**src/rtl/pwm_signal_decoder_pkg.sv**
```systemverilog
// =====================================================================
// pwm_pkg: shared states and default widths for the PWM signal decoder
// Rev 1.0
// =====================================================================
`default_nettype none

package pwm_pkg;

  localparam int c_DEFAULT_CNT_W  = 8;
  localparam int c_DEFAULT_DUTY_W = 4;

  typedef enum logic [1:0] {
    ST_IDLE    = 2'd0,
    ST_MEASURE = 2'd1,
    ST_DIVIDE  = 2'd2
  } pwm_state_e;

endpackage

`default_nettype wire

```
**src/rtl/pwm_signal_decoder_if.sv**
```systemverilog
// =====================================================================
// pwm_signal_decoder_if: PWM input, enable and measurement result bundle
// Rev 1.0
// =====================================================================
`default_nettype none

interface pwm_signal_decoder_if
  import pwm_pkg::*;
#(
  parameter int CNT_W  = c_DEFAULT_CNT_W,
  parameter int DUTY_W = c_DEFAULT_DUTY_W
) ();

  logic              ena;
  logic              pwm_in;
  logic [CNT_W-1:0]  period;
  logic [CNT_W-1:0]  high_time;
  logic [DUTY_W-1:0] duty;
  logic              valid;
  logic              stuck;

  modport master (
    output ena,
    output pwm_in,
    input  period,
    input  high_time,
    input  duty,
    input  valid,
    input  stuck
  );

  modport slave (
    input  ena,
    input  pwm_in,
    output period,
    output high_time,
    output duty,
    output valid,
    output stuck
  );

endinterface

`default_nettype wire

```
**src/rtl/pwm_signal_decoder_div.sv**
```systemverilog
// =====================================================================
// pwm_duty_div: sequential restoring divider producing the duty code
// Rev 1.0
// =====================================================================
`default_nettype none

module pwm_duty_div
  import pwm_pkg::*;
#(
  parameter int CNT_W  = c_DEFAULT_CNT_W,
  parameter int DUTY_W = c_DEFAULT_DUTY_W
) (
  input  wire logic              clk,
  input  wire logic              rst,
  input  wire logic              start,
  input  wire logic [CNT_W-1:0]  dividend,
  input  wire logic [CNT_W-1:0]  divisor,
  output logic                   done,
  output logic [DUTY_W-1:0]      quotient
);

  localparam int c_STEP_W = (DUTY_W > 1) ? $clog2(DUTY_W) : 1;
  localparam logic [c_STEP_W-1:0] c_LAST_STEP = c_STEP_W'(DUTY_W - 1);

  logic [CNT_W:0]      r_rem;
  logic [CNT_W-1:0]    r_div;
  logic [DUTY_W-1:0]   r_quo;
  logic [c_STEP_W-1:0] r_step;
  logic                r_busy;
  logic                r_sat;

  logic [CNT_W:0]      w_shift;
  logic                w_ge;
  logic [CNT_W:0]      w_rem_next;
  logic [DUTY_W:0]     w_quo_wide;
  logic [DUTY_W-1:0]   w_quo_next;
  logic                w_last;

  // A set top bit means the doubled remainder already exceeds any divisor.
  always_comb begin
    w_shift    = {r_rem[CNT_W-1:0], 1'b0};
    w_ge       = r_rem[CNT_W] | (w_shift >= {1'b0, r_div});
    w_rem_next = w_ge ? (w_shift - {1'b0, r_div}) : w_shift;
    w_quo_wide = {r_quo, w_ge};
    w_quo_next = w_quo_wide[DUTY_W-1:0];
    w_last     = r_busy && (r_step == c_LAST_STEP);
  end

  assign done     = w_last;
  assign quotient = r_sat ? '1 : w_quo_next;

  always_ff @(posedge clk or posedge rst) begin
    if (rst) begin
      r_rem  <= '0;
      r_div  <= '0;
      r_quo  <= '0;
      r_step <= '0;
      r_busy <= 1'b0;
      r_sat  <= 1'b0;
    end else if (start) begin
      r_rem  <= {1'b0, dividend};
      r_div  <= divisor;
      r_quo  <= '0;
      r_step <= '0;
      r_busy <= 1'b1;
      r_sat  <= (dividend >= divisor);
    end else if (r_busy) begin
      r_rem <= w_rem_next;
      r_quo <= w_quo_next;
      if (w_last) begin
        r_busy <= 1'b0;
      end else begin
        r_step <= r_step + c_STEP_W'(1);
      end
    end
  end

endmodule

`default_nettype wire

```
**src/rtl/pwm_signal_decoder.sv**
```systemverilog
// =====================================================================
// pwm_signal_decoder: measures PWM period, high time and duty code
// Rev 1.0
// =====================================================================
`default_nettype none

module pwm_signal_decoder
  import pwm_pkg::*;
#(
  parameter int CNT_W  = c_DEFAULT_CNT_W,
  parameter int DUTY_W = c_DEFAULT_DUTY_W
) (
  input  wire logic           clk,
  input  wire logic           rst,
  pwm_signal_decoder_if.slave bus
);

  localparam logic [CNT_W-1:0] c_CNT_MAX = '1;

  pwm_state_e r_state;
  pwm_state_e w_state_next;

  logic              r_sync1;
  logic              r_s;
  logic              r_s_d;
  logic              w_rise;

  logic [CNT_W-1:0]  r_cnt;
  logic [CNT_W-1:0]  r_hcnt;
  logic              w_cnt_max;

  logic [CNT_W-1:0]  r_per_op;
  logic [CNT_W-1:0]  r_high_op;

  logic              w_capture;
  logic              w_commit;
  logic              w_stuck_evt;
  logic              w_div_done;
  logic [DUTY_W-1:0] w_div_quo;

  logic [CNT_W-1:0]  r_period;
  logic [CNT_W-1:0]  r_high_time;
  logic [DUTY_W-1:0] r_duty;
  logic              r_valid;
  logic              r_stuck;

  always_ff @(posedge clk or posedge rst) begin
    if (rst) begin
      r_sync1 <= 1'b0;
      r_s     <= 1'b0;
      r_s_d   <= 1'b0;
    end else begin
      r_sync1 <= bus.pwm_in;
      r_s     <= r_sync1;
      r_s_d   <= r_s;
    end
  end

  assign w_rise    = r_s & ~r_s_d;
  assign w_cnt_max = (r_cnt == c_CNT_MAX);

  // The rising-edge cycle itself is the first cycle of the new period.
  always_ff @(posedge clk or posedge rst) begin
    if (rst) begin
      r_cnt  <= '0;
      r_hcnt <= '0;
    end else if (!bus.ena) begin
      r_cnt  <= '0;
      r_hcnt <= '0;
    end else if (w_rise) begin
      r_cnt  <= {{(CNT_W-1){1'b0}}, 1'b1};
      r_hcnt <= {{(CNT_W-1){1'b0}}, 1'b1};
    end else begin
      if (!w_cnt_max) begin
        r_cnt <= r_cnt + {{(CNT_W-1){1'b0}}, 1'b1};
      end
      if (r_hcnt != c_CNT_MAX) begin
        r_hcnt <= r_hcnt + {{(CNT_W-1){1'b0}}, r_s};
      end
    end
  end

  always_ff @(posedge clk or posedge rst) begin
    if (rst) begin
      r_state <= ST_IDLE;
    end else begin
      r_state <= w_state_next;
    end
  end

  always_comb begin
    w_state_next = r_state;
    w_capture    = 1'b0;
    w_commit     = 1'b0;
    w_stuck_evt  = 1'b0;
    if (!bus.ena) begin
      w_state_next = ST_IDLE;
    end else begin
      case (r_state)
        ST_IDLE: begin
          if (w_rise) begin
            w_state_next = ST_MEASURE;
          end else if (w_cnt_max && !r_stuck) begin
            w_stuck_evt = 1'b1;
          end
        end
        ST_MEASURE: begin
          // A saturated count is not a valid period, even if an edge lands now.
          if (w_cnt_max) begin
            w_stuck_evt  = !r_stuck;
            w_state_next = ST_IDLE;
          end else if (w_rise) begin
            w_capture    = 1'b1;
            w_state_next = ST_DIVIDE;
          end
        end
        ST_DIVIDE: begin
          if (w_div_done) begin
            w_commit     = 1'b1;
            w_state_next = ST_MEASURE;
          end
        end
        default: w_state_next = ST_IDLE;
      endcase
    end
  end

  always_ff @(posedge clk or posedge rst) begin
    if (rst) begin
      r_per_op  <= '0;
      r_high_op <= '0;
    end else if (w_capture) begin
      r_per_op  <= r_cnt;
      r_high_op <= r_hcnt;
    end
  end

  pwm_duty_div #(
    .CNT_W  (CNT_W),
    .DUTY_W (DUTY_W)
  ) u_div (
    .clk      (clk),
    .rst      (rst),
    .start    (w_capture),
    .dividend (r_hcnt),
    .divisor  (r_cnt),
    .done     (w_div_done),
    .quotient (w_div_quo)
  );

  always_ff @(posedge clk or posedge rst) begin
    if (rst) begin
      r_period    <= '0;
      r_high_time <= '0;
      r_duty      <= '0;
      r_valid     <= 1'b0;
      r_stuck     <= 1'b0;
    end else begin
      r_valid <= 1'b0;
      if (w_commit) begin
        r_period    <= r_per_op;
        r_high_time <= r_high_op;
        r_duty      <= w_div_quo;
        r_valid     <= 1'b1;
        r_stuck     <= 1'b0;
      end else if (w_stuck_evt) begin
        r_period    <= '0;
        r_high_time <= '0;
        r_duty      <= r_s ? '1 : '0;
        r_valid     <= 1'b1;
        r_stuck     <= 1'b1;
      end
    end
  end

  assign bus.period    = r_period;
  assign bus.high_time = r_high_time;
  assign bus.duty      = r_duty;
  assign bus.valid     = r_valid;
  assign bus.stuck     = r_stuck;

endmodule

`default_nettype wire
```
**src/flat_wrapper.sv**
```systemverilog
// flat-port wrapper written by rule: the top's interface ports become plain ports
module pwm_signal_decoder_flat import pwm_pkg::*;
#(
  parameter int CNT_W  = c_DEFAULT_CNT_W,
  parameter int DUTY_W = c_DEFAULT_DUTY_W
)
  (clk, rst, bus_ena, bus_pwm_in, bus_period, bus_high_time, bus_duty, bus_valid, bus_stuck);
  pwm_signal_decoder_if #(.CNT_W(CNT_W), .DUTY_W(DUTY_W)) bus_i ();
  input  wire logic clk;
  input  wire logic rst;
  input wire logic [$bits(bus_i.ena)-1:0] bus_ena;
  input wire logic [$bits(bus_i.pwm_in)-1:0] bus_pwm_in;
  output wire logic [$bits(bus_i.period)-1:0] bus_period;
  output wire logic [$bits(bus_i.high_time)-1:0] bus_high_time;
  output wire logic [$bits(bus_i.duty)-1:0] bus_duty;
  output wire logic [$bits(bus_i.valid)-1:0] bus_valid;
  output wire logic [$bits(bus_i.stuck)-1:0] bus_stuck;
  assign bus_i.ena = bus_ena;
  assign bus_i.pwm_in = bus_pwm_in;
  assign bus_period = bus_i.period;
  assign bus_high_time = bus_i.high_time;
  assign bus_duty = bus_i.duty;
  assign bus_valid = bus_i.valid;
  assign bus_stuck = bus_i.stuck;
  pwm_signal_decoder #(.CNT_W(CNT_W), .DUTY_W(DUTY_W)) u_core (.clk(clk), .rst(rst), .bus(bus_i));
endmodule
```
**config.mk**
```make
export PLATFORM = ihp-sg13g2
export DESIGN_NAME = pwm_signal_decoder_flat
export DESIGN_NICKNAME = d
export VERILOG_FILES = /design/src/rtl/pwm_signal_decoder_pkg.sv /design/src/rtl/pwm_signal_decoder_if.sv /design/src/rtl/pwm_signal_decoder_div.sv /design/src/rtl/pwm_signal_decoder.sv /design/src/flat_wrapper.sv
export SDC_FILE = /design/constraint.sdc
export NUM_CORES = 1
export LEC_CHECK = 0
export BUFFER_PORTS_ARGS = -buffer_cell sg13g2_buf_2
export CORE_MARGIN = 25
export CORE_UTILIZATION = 60
export CTS_BUF_LIST = sg13g2_buf_4 sg13g2_buf_8 sg13g2_buf_16
export CTS_CLUSTER_DIAMETER = 200
export DETAILED_ROUTE_END_ITERATION = 10
export PLACE_DENSITY = 0.93
export SLEW_MARGIN = 20
export SYNTH_ARGS = -nofsm -noshare
export SYNTH_HDL_FRONTEND = slang
export SYNTH_SLANG_ARGS = --single-unit
```
**constraint.sdc**
```tcl
create_clock -name clk -period 2.85 [get_ports clk]
set_clock_uncertainty 0.1 [all_clocks]
set_input_delay 0.1425 -clock clk [delete_from_list [all_inputs] [get_ports clk]]
set_output_delay 0.1425 -clock clk [all_outputs]
set_load 0.01 [all_outputs]
```
**ihp-sg13g2_excerpts/config.mk**
```make
# From ihp-sg13g2/config.mk (excerpt)
# The design's config.mk overrides what is set with ?=.
export DONT_USE_CELLS += \
sg13g2_lgcp_1 \
sg13g2_sighold \
sg13g2_slgcp_1 \
sg13g2_dfrbp_2
export IO_PLACER_V ?= Metal2
export IO_PLACER_H ?= Metal3
export CORE_MARGIN ?= 17.5
export PLACE_DENSITY ?= 0.65
export MIN_ROUTING_LAYER    ?= Metal2
export MAX_ROUTING_LAYER    ?= Metal5
```
**ihp-sg13g2_excerpts/tech.lef**
```lef
# From ihp-sg13g2/lef/sg13g2_tech.lef (excerpt)
LAYER Metal2
  TYPE ROUTING ;
  DIRECTION VERTICAL ;
  PITCH 0.48 ;
  WIDTH 0.20 ;
END Metal2
LAYER Metal3
  TYPE ROUTING ;
  DIRECTION HORIZONTAL ;
  PITCH 0.42 ;
  WIDTH 0.20 ;
END Metal3
LAYER Metal4
  TYPE ROUTING ;
  DIRECTION VERTICAL ;
  PITCH 0.48 ;
  WIDTH 0.20 ;
END Metal4
LAYER Metal5
  TYPE ROUTING ;
  DIRECTION HORIZONTAL ;
  PITCH 0.42 ;
  WIDTH 0.20 ;
END Metal5
# From ihp-sg13g2/lef/sg13g2_stdcell.lef (excerpt)
SITE CoreSite
  CLASS CORE ;
  SIZE 0.48 BY 3.78 ;
END CoreSite
```
**ihp-sg13g2_excerpts/setRC.tcl**
```tcl
# From ihp-sg13g2/setRC.tcl (excerpt)
# kohm/um and pF/um, for estimates until the routed wires are extracted.
set_layer_rc -layer Metal2 -resistance 2.53519E-03 -capacitance 1.69121E-04
set_layer_rc -layer Metal3 -resistance 1.54329E-03 -capacitance 1.82832E-04
set_layer_rc -layer Metal4 -resistance 6.31424E-04 -capacitance 1.66454E-04
set_layer_rc -layer Metal5 -resistance 6.84051E-04 -capacitance 8.57431E-05
set_wire_rc -signal -resistance 2.07259E-03 -capacitance 1.73072E-04
set_wire_rc -clock -resistance 2.48603E-03 -capacitance 1.44812E-04
```
**ihp-sg13g2_excerpts/cells.lib**
```liberty
/* Parts of the Liberty data used for synthesis and timing (excerpt, values as in the source). It
   holds, for a selection of cell families, the type with the most total area after synthesis of run
   1. It also covers part of the worst setup path after layout of run 1. Some of that path's arcs
   have their delay table, in full. Further tables are examples, with their first few index points
   only. Everything else is left out. */
/* ihp-sg13g2/lib/sg13g2_stdcell_typ_1p20V_25C.lib */
library (sg13g2_stdcell_typ_1p20V_25C) {
  delay_model : table_lookup;
  capacitive_load_unit (1,pf);
  leakage_power_unit : "1pW";
  time_unit : "1ns";
  voltage_unit : "1V";
  input_threshold_pct_fall : 50;
  input_threshold_pct_rise : 50;
  nom_temperature : 25;
  nom_voltage : 1.2;
  output_threshold_pct_fall : 50;
  output_threshold_pct_rise : 50;
  slew_lower_threshold_pct_fall : 20;
  slew_lower_threshold_pct_rise : 20;
  slew_upper_threshold_pct_fall : 80;
  slew_upper_threshold_pct_rise : 80;
  operating_conditions (sg13g2_stdcell_typ_1p20V_25C) {
    process : 1;
    temperature : 25;
    voltage : 1.2;
  }
  lu_table_template (TIMING_DELAY_7x7ds1) {
    variable_1 : input_net_transition;
    variable_2 : total_output_net_capacitance;
  }
  power_lut_template (passive_POWER_7x1ds1) {
    variable_1 : input_transition_time;
  }
  cell (sg13g2_and2_1) {
    area : 9.072;
    pin (X) {
      direction : "output";
      function : "(A*B)";
      timing () {
        related_pin : "B";
        timing_sense : positive_unate;
        timing_type : combinational;
        cell_rise (TIMING_DELAY_7x7ds1) {
          index_1 ("0.0186, 0.0966, 0.174, 0.3294, 0.6408, 1.263, 2.5074");
          index_2 ("0.001, 0.0234, 0.039, 0.0648, 0.108, 0.18, 0.3");
          values ( \
            "0.0708644, 0.139707, 0.183297, 0.254913, 0.374553, 0.573992, 0.906072", \
            "0.101782, 0.171414, 0.21506, 0.286705, 0.406499, 0.60576, 0.938076", \
            "0.12286, 0.19369, 0.237393, 0.309169, 0.428788, 0.628273, 0.960245", \
            "0.153264, 0.226618, 0.270243, 0.341977, 0.461873, 0.661303, 0.993491", \
            "0.194895, 0.275986, 0.319144, 0.390797, 0.510158, 0.709518, 1.04161", \
            "0.249501, 0.343695, 0.388548, 0.460117, 0.57928, 0.778562, 1.11102", \
            "0.321032, 0.436225, 0.485923, 0.559083, 0.679413, 0.879465, 1.2122" \
          );
        }
      }
    }
    pin (A) {
      direction : "input";
      capacitance : 0.00254256;
    }
    pin (B) {
      direction : "input";
      capacitance : 0.00253612;
    }
  }
  cell (sg13g2_dfrbpq_1) {
    area : 48.9888;
    cell_leakage_power : 510.516;
    pin (Q) {
      direction : "output";
      function : "IQ";
    }
    pin (CLK) {
      direction : "input";
      capacitance : 0.00276968;
      internal_power () {
        rise_power (passive_POWER_7x1ds1) {
          index_1 ("0.0186, 0.0966");
          values ( \
            "0.0110468, 0.0106605" \
          );
        }
      }
    }
    pin (D) {
      direction : "input";
      capacitance : 0.00141962;
    }
    pin (RESET_B) {
      direction : "input";
      capacitance : 0.00508666;
    }
    ff (IQ,IQN) {
      clear : "RESET_B'";
      clocked_on : "CLK";
      next_state : "D";
    }
  }
  cell (sg13g2_nand2_1) {
    area : 7.2576;
    pin (Y) {
      direction : "output";
      function : "!(A*B)";
      timing () {
        related_pin : "B";
        timing_sense : negative_unate;
        timing_type : combinational;
        cell_fall (TIMING_DELAY_7x7ds1) {
          index_1 ("0.0186, 0.0966, 0.174, 0.3294, 0.6408, 1.263, 2.5074");
          index_2 ("0.001, 0.0234, 0.039, 0.0648, 0.108, 0.18, 0.3");
          values ( \
            "0.0350609, 0.128175, 0.191859, 0.297118, 0.473446, 0.766725, 1.25585", \
            "0.0596944, 0.16506, 0.229528, 0.335047, 0.5114, 0.805367, 1.2942", \
            "0.0739712, 0.196359, 0.264002, 0.370969, 0.547623, 0.84148, 1.33094", \
            "0.0923331, 0.247586, 0.323694, 0.43819, 0.618674, 0.913244, 1.40263", \
            "0.116725, 0.327295, 0.421046, 0.55329, 0.750662, 1.05624, 1.54838", \
            "0.151386, 0.445147, 0.56843, 0.735453, 0.970356, 1.31214, 1.83084", \
            "0.202186, 0.606791, 0.781096, 1.00635, 1.30755, 1.72415, 2.31785" \
          );
        }
      }
    }
    pin (A) {
      direction : "input";
      capacitance : 0.00288593;
    }
    pin (B) {
      direction : "input";
      capacitance : 0.00297812;
    }
  }
  cell (sg13g2_nand3_1) {
    area : 9.072;
    cell_leakage_power : 87.1848;
    pin (Y) {
      direction : "output";
      function : "!(A*B*C)";
    }
    pin (A) {
      direction : "input";
      capacitance : 0.00287977;
    }
    pin (B) {
      direction : "input";
      capacitance : 0.00300949;
    }
    pin (C) {
      direction : "input";
      capacitance : 0.00297917;
    }
  }
  cell (sg13g2_nor2_1) {
    area : 7.2576;
    cell_leakage_power : 82.9235;
    pin (Y) {
      direction : "output";
      function : "!(A+B)";
    }
    pin (A) {
      direction : "input";
      capacitance : 0.00304068;
    }
    pin (B) {
      direction : "input";
      capacitance : 0.00291906;
    }
  }
  cell (sg13g2_o21ai_1) {
    area : 9.072;
    cell_leakage_power : 126.64;
    pin (Y) {
      direction : "output";
      function : "!((A1+A2)*B1)";
    }
    pin (A1) {
      direction : "input";
      capacitance : 0.00337155;
    }
    pin (A2) {
      direction : "input";
      capacitance : 0.0033406;
    }
    pin (B1) {
      direction : "input";
      capacitance : 0.00320963;
    }
  }
  cell (sg13g2_xnor2_1) {
    area : 14.5152;
    cell_leakage_power : 194.767;
    pin (Y) {
      direction : "output";
      function : "!(A^B)";
    }
    pin (A) {
      direction : "input";
      capacitance : 0.00562179;
    }
    pin (B) {
      direction : "input";
      capacitance : 0.00508831;
    }
  }
}
```
* The excerpt's cells in the synthesized netlist of run 1 *
cells by type
  cell                           number  area (µm²)
  dfrbpq_1                       75      3,674.2
  o21ai_1                        57      517.1
  xnor2_1                        22      319.3
  nor2_1                         41      297.6
  nand3_1                        32      290.3
  nand2_1                        37      268.5
  and2_1                         12      108.9
  types not in the excerpt (25)  188     1,835.8
  total                          464     7,311.7

* Worst setup path after layout of run 1, arc by arc *
With extracted wires. A load is pins plus wire; the timer also models wire resistance, so a delay can differ from the table's value at that load.

launch
  kind = register -> register
  clock arrival at the launching flip-flop = 0.4627 ns

arcs
  cell      arc       edge in and out  input wire delay (ns)  input slew (ns)  output load (pF)  cell delay (ns)
  dfrbpq_1  CLK to Q  rise to rise     0.0000                 0.0351           0.0152            0.2054
  nand2b_1  B to Y    rise to fall     0.0003                 0.0699           0.0243            0.1594
  nor4_2    D to Y    fall to rise     0.0002                 0.1490           0.0294            0.2758
  and2_1    B to X    rise to rise     0.0003                 0.3008           0.0445            0.2792
  buf_1     A to X    rise to rise     0.0005                 0.1878           0.0296            0.1906
  buf_1     A to X    rise to rise     0.0002                 0.1272           0.0265            0.1663
  buf_1     A to X    rise to rise     0.0003                 0.1146           0.0275            0.1654
  nand2_1   B to Y    rise to fall     0.0003                 0.1183           0.0090            0.1029
  o21ai_1   B1 to Y   fall to rise     0.0002                 0.0908           0.0056            0.0680

end of the path
  arrival = 2.0781 ns
  required time = 3.0680 ns
  path slack = 0.9899 ns

==> results of run 1 <==
logic make-up after synthesis:
family	synth area share, %
AO/OA/AOI/OAI	14.0
XOR/XNOR	5.16
buffers and inverters	7.10
flip-flops	50.3
multiplexers	0.248
AND/OR/NAND/NOR	23.3
repair_timing:
action | CTS | global route
hold endpoints to repair | 15 | 0
setup buffers | 0 | 0
hold buffers | 3 | 0
metrics by stage:
| stage | hold WS, ps | instance area, um2 | worst slack (ps) | instances | utilization (%) |
|---|---|---|---|---|---|
| after global routing | 4.85 | 8250 | 865 | 511 | 70.9 |
| after detailed placement | 85.6 | 7440 | 1060 | 486 | 63.9 |
| after CTS | 25.7 | 8250 | 1020 | 511 | 70.9 |
| after floorplan | 74.7 | 7310 | 1100 | 464 | - |
| final | 38.4 | 8250 | 990 | 511 | 70.9 |
| after global placement | 84.7 | 7440 | 1140 | 486 | 63.9 |
metal layers:
| metal | GRT usage [%] | routed length [um] | up-vias |
|---|---|---|---|
| Metal1 | - | - | 1720 |
| Metal2 | 21.4 | 7400 | 1675 |
| Metal3 | 10.9 | 5780 | 224 |
| Metal4 | 0.663 | 1340 | 6 |
| Metal5 | 0 | 29 | - |
Yosys cell counts:
cell type   n
nor4_2      2
nor3_2      1
buf_2      17
nor4_1      1
nor3_1     15
a22oi_1     9
xor2_1      4
mux2_1      1
nor2_1     41
or3_1       3
and3_1      4
a21oi_1    19
xnor2_1    22
buf_4       5
dfrbpq_1   75
nand3_1    32
nand2_2     2
or2_1       2
nand2b_1   13
buf_1      13
a221oi_1   10
nand2_1    37
nand2b_2    1
nand4_1     7
and2_1     12
buf_8       1
a21o_1      7
inv_1      32
or4_1       3
nor2_2      2
o21ai_1    57
nor2b_1    14
report_power, final:
group	total [mW]	internal (mW)	switching, mW
registers	1.77	1.64	0.129
logic	0.658	0.271	0.387
clock network	1.21	0.863	0.349
total	3.64	2.77	0.865
critical path, stage by stage, from the launching register on:
cell and delay (ps):
dfrbpq_1 210, nand2b_1 160, nor4_2 280, and2_1 280, buf_1 190, buf_1 170
buf_1 170, nand2_1 100, o21ai_1 70
area by class of cell:
| type | count | area [um2] |
|---|---|---|
| multi-input combinational | 321 | 3120 |
| clock buffer | 17 | 740 |
| fill | 476 | 3380 |
| inverter | 32 | 174 |
| clock inverter | 5 | 27.2 |
| sequential | 75 | 3670 |
| timing repair buffer | 61 | 517 |
worst min-delay path by stage:
stage / depth (start not counted) / from / slack, ps / to
global route: 2 / bus_pwm_in / 5 / u_core.r_sync1$_DFF_PP0_
detailed placement: 0 / u_core.r_sync1$_DFF_PP0_ / 90 / u_core.r_s$_DFF_PP0_
global placement: 0 / u_core.r_sync1$_DFF_PP0_ / 80 / u_core.r_s$_DFF_PP0_
CTS: 2 / bus_pwm_in / 30 / u_core.r_sync1$_DFF_PP0_
finish: 2 / bus_pwm_in / 40 / u_core.r_sync1$_DFF_PP0_
floorplan: 0 / bus_pwm_in / 70 / u_core.r_sync1$_DFF_PP0_
flip-flops by register name (all words and copies together) (netlist names):
name / flops
u_core.bus.period: 8
u_core.bus.stuck: 1
u_core.r_per_op: 8
u_core.bus.duty: 4
u_core.r_s_d: 1
u_core.r_sync1: 1
u_core.u_div.r_sat: 1
u_core.bus.high_time: 8
u_core.u_div.r_step: 2
u_core.r_s: 1
u_core.r_hcnt: 8
u_core.bus.valid: 1
u_core.r_state: 2
u_core.u_div.r_busy: 1
u_core.u_div.r_quo: 3
u_core.r_high_op: 8
u_core.r_cnt: 8
u_core.u_div.r_rem: 9
==> flow_metrics.tcl, run 1 <==
set metrics [dict create \
    layout.nets 512 \
    fin_setup_tns_ps 0 \
    grt_use_total_pct 7.93 \
    r2r_start "u_core.r_s$_DFF_PP0_" \
    synth_largest_area_cell "dfrbpq_1" \
    period_share_pct 65.3 \
    synthesis.area_um2 7310 \
    final_common_cell "dfrbpq_1" \
    hold_path_class "input pin to flop" \
    synth_top_area_share_pct 50.3 \
    yosysWarnings 1 \
    cts_made_buffers 17 \
    post_drt_wl_per_cell_um 28.5 \
    root_buffer "buf_4" \
    setup_viol 0 \
    syn_avg_cell_area_um2 15.8 \
    final_hold_viol_count 0 \
    status "finished, violations left" \
    synth_cell_types 32 \
    worstSetupEndpoint "u_core.r_high_op[1]$_DFFE_PP0P_" \
    cp-start-kind "flop" \
    grt_max_degree 17 \
    grt_pass1_vias 3421 \
    synthCells 464 \
    cp_data_required_time_ps 3070 \
    tightest_slew_ps 335 \
    clock_latency_ps 470 \
    final_layout_size_suffix_gt1_share_pct 9.98 \
    antenna_found_initial 0 \
    vias 3625 \
    ys_seq_area_share_pct 50.3 \
    period_minus_slack_ps 1860 \
    synth_nets 468 \
    crit_arrival_ps 2080 \
    fmax_mhz 538 \
    area.growth.synth_to_final_pct 12.9 \
    violations "fanout limit" \
    startpoint "u_core.r_s$_DFF_PP0_" \
    drt_iter0_markers 330 \
    overflow 0 \
    maxCapViolations 0 \
    dp_hpwl_um 10100 \
    synth_top_cells_by_area "dfrbpq_1 50%, o21ai_1 7.1%, xnor2_1 4.4%" \
    io_buffers 25 \
    reg2regPathDepth 8 \
    pin_count 26 \
    tap_cells 0 \
    r2r-end "u_core.r_high_op[1]$_DFFE_PP0P_" \
    cp_max_fo 8 \
    ant_nets 0 \
    clk_path_buf_depth 2 \
    die_w_um 160 \
    power_mw 3.64 \
    layout_common_cells "75 x dfrbpq_1, 57 x o21ai_1, 41 x nor2_1, 37 x inv_1, 37 x nand2_1" \
    irDropWorstVdd_v 0.00362 \
    drv_fanout 1 \
    core_area_um2 11600 \
    htree_levels 4 \
    grt_pass1_wl_um 23300 \
    ys_ff_latch 75 \
    maxSlewHeadroom_pct 86.6 \
    leakage_nw 280 \
    rsz0062_at_grt "no" \
    initial_core_util_pct 62.9 \
    p_per_area_nw_per_um2 441 \
    die_area_um2 25700 \
    die_y_um 160 \
    final_max_slew_viol_count 0 \
    regToRegSetupSlack_ps 990 \
    critical_path_class "flop to flop" \
    drc_errors 0 \
    wirelength_um 14600 \
    endpoint_kind "flop" \
    clk_pin_slew_ps 40 \
    fp-row-count 28 \
    n_antenna_cell 0 \
    cts.sinks 75 \
    cts_tree "built" \
    routabilityCongestion 0.491 \
    vias_per_cell 7.09 \
    cts_resized 0 \
    first_pass_iters 5 \
]
No activity file was read; power rests on OpenSTA's default activity.
==> run 2: changes to the inputs <==
- CORE_UTILIZATION: 60 -> 54
- PLACE_DENSITY: 0.93 -> 0.88
- clock period: 2.85 -> 1.7 ns (I/O delays scaled with it)
==> run 2 against run 1 <==
  * Sequential share of layout area is 0.83 points lower
  * Critical path depth stayed put
  * Hold slack better by 55 ps
  * Register-to-register slack worse by 910 ps
  * Global-route usage is 1.1 points lower
  * Non-clock buffer count is 19 higher
  * The run still ends with fanout limit unresolved
  * Cell count is 3.7% higher
  * Fmax is 14% higher
  * Sequential cell count stayed put
  * Die area is 7.6% higher
  * Utilization is 6.8 points lower
==> flow_metrics.tcl, run 2 (same netlist as run 1, synthesis figures left out) <==
set metrics [dict create \
    period_minus_slack_ps 1620 \
    cp_max_fo 8 \
    tightest_slew_ps 338 \
    final_common_cell "dfrbpq_1" \
    layout.nets 531 \
    io_buffers 25 \
    maxCapViolations 0 \
    initial_core_util_pct 55.7 \
    die_w_um 166 \
    cpPeakStageDelay_ps 320 \
    die_y_um 166 \
    largest_reg_flops 9 \
    power_mw 6.06 \
    violations "fanout limit" \
    cts_made_buffers 17 \
    tap_cells 0 \
    fmax_mhz 615 \
    setup_viol 0 \
    cp.depth 8 \
    grt_pass1_wl_um 22200 \
    wirelength_um 13800 \
    p_per_area_nw_per_um2 720 \
    cts_tree "built" \
    cp-start-kind "flop" \
    largest-register "u_core.u_div.r_rem" \
    min_path_cells 0 \
    routabilityCongestion 0.458 \
    ant_nets 0 \
    switching_share_pct 23.0 \
    pin_count 26 \
    clk_path_buf_depth 2 \
    pwr-share-clk_pct 33.1 \
    p_int_mw 4.66 \
    utilization_pct 64.2 \
    maxSlewHeadroom_pct 86.5 \
    grt_pass1_vias 3373 \
    final_hold_viol_count 0 \
    n_antenna_cell 0 \
    vias_per_cell 6.71 \
    cts.sinks 75 \
    vias 3556 \
    area.growth.synth_to_final_pct 15.1 \
    period_share_pct 95.6 \
    status "finished, violations left" \
    critPathTopFamily "simple AND/OR/NAND/NOR gates" \
    drc_errors 0 \
    die_area_um2 27700 \
    drt_iter0_markers 230 \
    final_max_slew_viol_count 0 \
    reg2regPathDepth 8 \
    critical_path_class "flop to flop" \
    root_buffer "buf_4" \
    clock_latency_ps 460 \
    overflow 0 \
    fp-row-count 30 \
    dp_hpwl_um 10300 \
    crit_path_top_delay_cell "or4_1" \
    path_buf_inv 2 \
    layout_common_cells "73 x dfrbpq_1, 57 x o21ai_1, 45 x buf_1, 41 x nor2_1" \
    clk_pin_slew_ps 40 \
    leakage_nw 356 \
    antenna_found_initial 0 \
    cp_data_required_time_ps 1930 \
    drv_fanout 1 \
    irDropWorstVdd_v 0.0152 \
    hold_path_class "flop to flop" \
    first_pass_iters 4 \
    post_drt_wl_per_cell_um 26.1 \
    core_area_um2 13100 \
    p_seq_share_pct 48.5 \
    fillers 600 \
    power.net_switching_mw 1.39 \
    crit_arrival_ps 1860 \
    crit_chain "nand4_1, or4_1, nor4_2, nand2b_2, buf_2, buf_1, nand3_1, o21ai_1" \
    final_layout_size_suffix_gt1_share_pct 10.9 \
    power_frac_comb_pct 18.3 \
    grt_max_degree 17 \
    htree_levels 4 \
    endpoint_kind "flop" \
    grt_use_total_pct 6.86 \
]
[run 2: worst paths after layout]
| check | endpoint | start | slack [ps] |
|---|---|---|---|
| setup / recovery | u_core.bus.high_time[2]$_DFFE_PP0P_ | u_core.r_cnt[5]$_DFFE_PP0P_ | 80 |
| hold / removal | u_core.r_s$_DFF_PP0_ | u_core.r_sync1$_DFF_PP0_ | 90 |
| setup reg to reg | u_core.bus.high_time[2]$_DFFE_PP0P_ | u_core.r_cnt[5]$_DFFE_PP0P_ | 80 |
| hold reg to reg | u_core.r_s$_DFF_PP0_ | u_core.r_sync1$_DFF_PP0_ | 90 |
| max in group asynchronous | u_core.bus.duty[1]$_DFFE_PP0P_ | rst | 800 |
| min in group asynchronous | u_core.r_high_op[1]$_DFFE_PP0P_ | rst | 370 |
[run 2: per-layer routing]
layer | up-vias | wire, um | GRT usage (%)
Metal1 | 1764 | - | -
Metal2 | 1624 | 7260 | 18.5
Metal3 | 168 | 5690 | 9.70
Metal4 | 0 | 873 | 0.287
Metal5 | - | 0 | 0
[run 2: power groups by stage]
stage / clock (mW) / combinational (mW) / sequential [mW]
floorplan: 0 / 0.958 / 2.86
global placement: 0 / 1.03 / 2.94
detailed placement: 0 / 1.07 / 2.95
CTS: 2.03 / 1.10 / 2.94
global route: 2.11 / 1.23 / 2.97
finish: 2.01 / 1.11 / 2.94
[run 2: final cells by class]
class / count / area (um2) / area share (%)
timing repair buffer: 80 / 679 / 8.06
clock inverter: 5 / 27.2 / 0.323
multi-input combinational: 321 / 3120 / 37.1
sequential: 75 / 3680 / 43.7
clock buffer: 17 / 740 / 8.79
inverter: 32 / 174 / 2.07
[run 2: repair_timing]
| item | in CTS | in global routing |
|---|---|---|
| hold endpoints to repair | 27 | 0 |
| hold buffers | 4 | 0 |
| endpoints found under the setup margin | 0 | 16 |
| gates resized for setup | 0 | 4 |
| setup buffers | 0 | 3 |
[run 2: per-stage QoR]
stage,setup TNS [ps],worst slack [ps],cell area (um2),hold WS (ps),instances
after detailed placement,0,105,7560,77.0,501
after global placement,0,202,7560,77.0,501
after CTS,0,72.0,8390,95.8,527
final,0,75.2,8420,93.8,530
after floorplan,0,2.65,7310,17.2,464
after global routing,-2.46,-2.46,8420,99.3,530
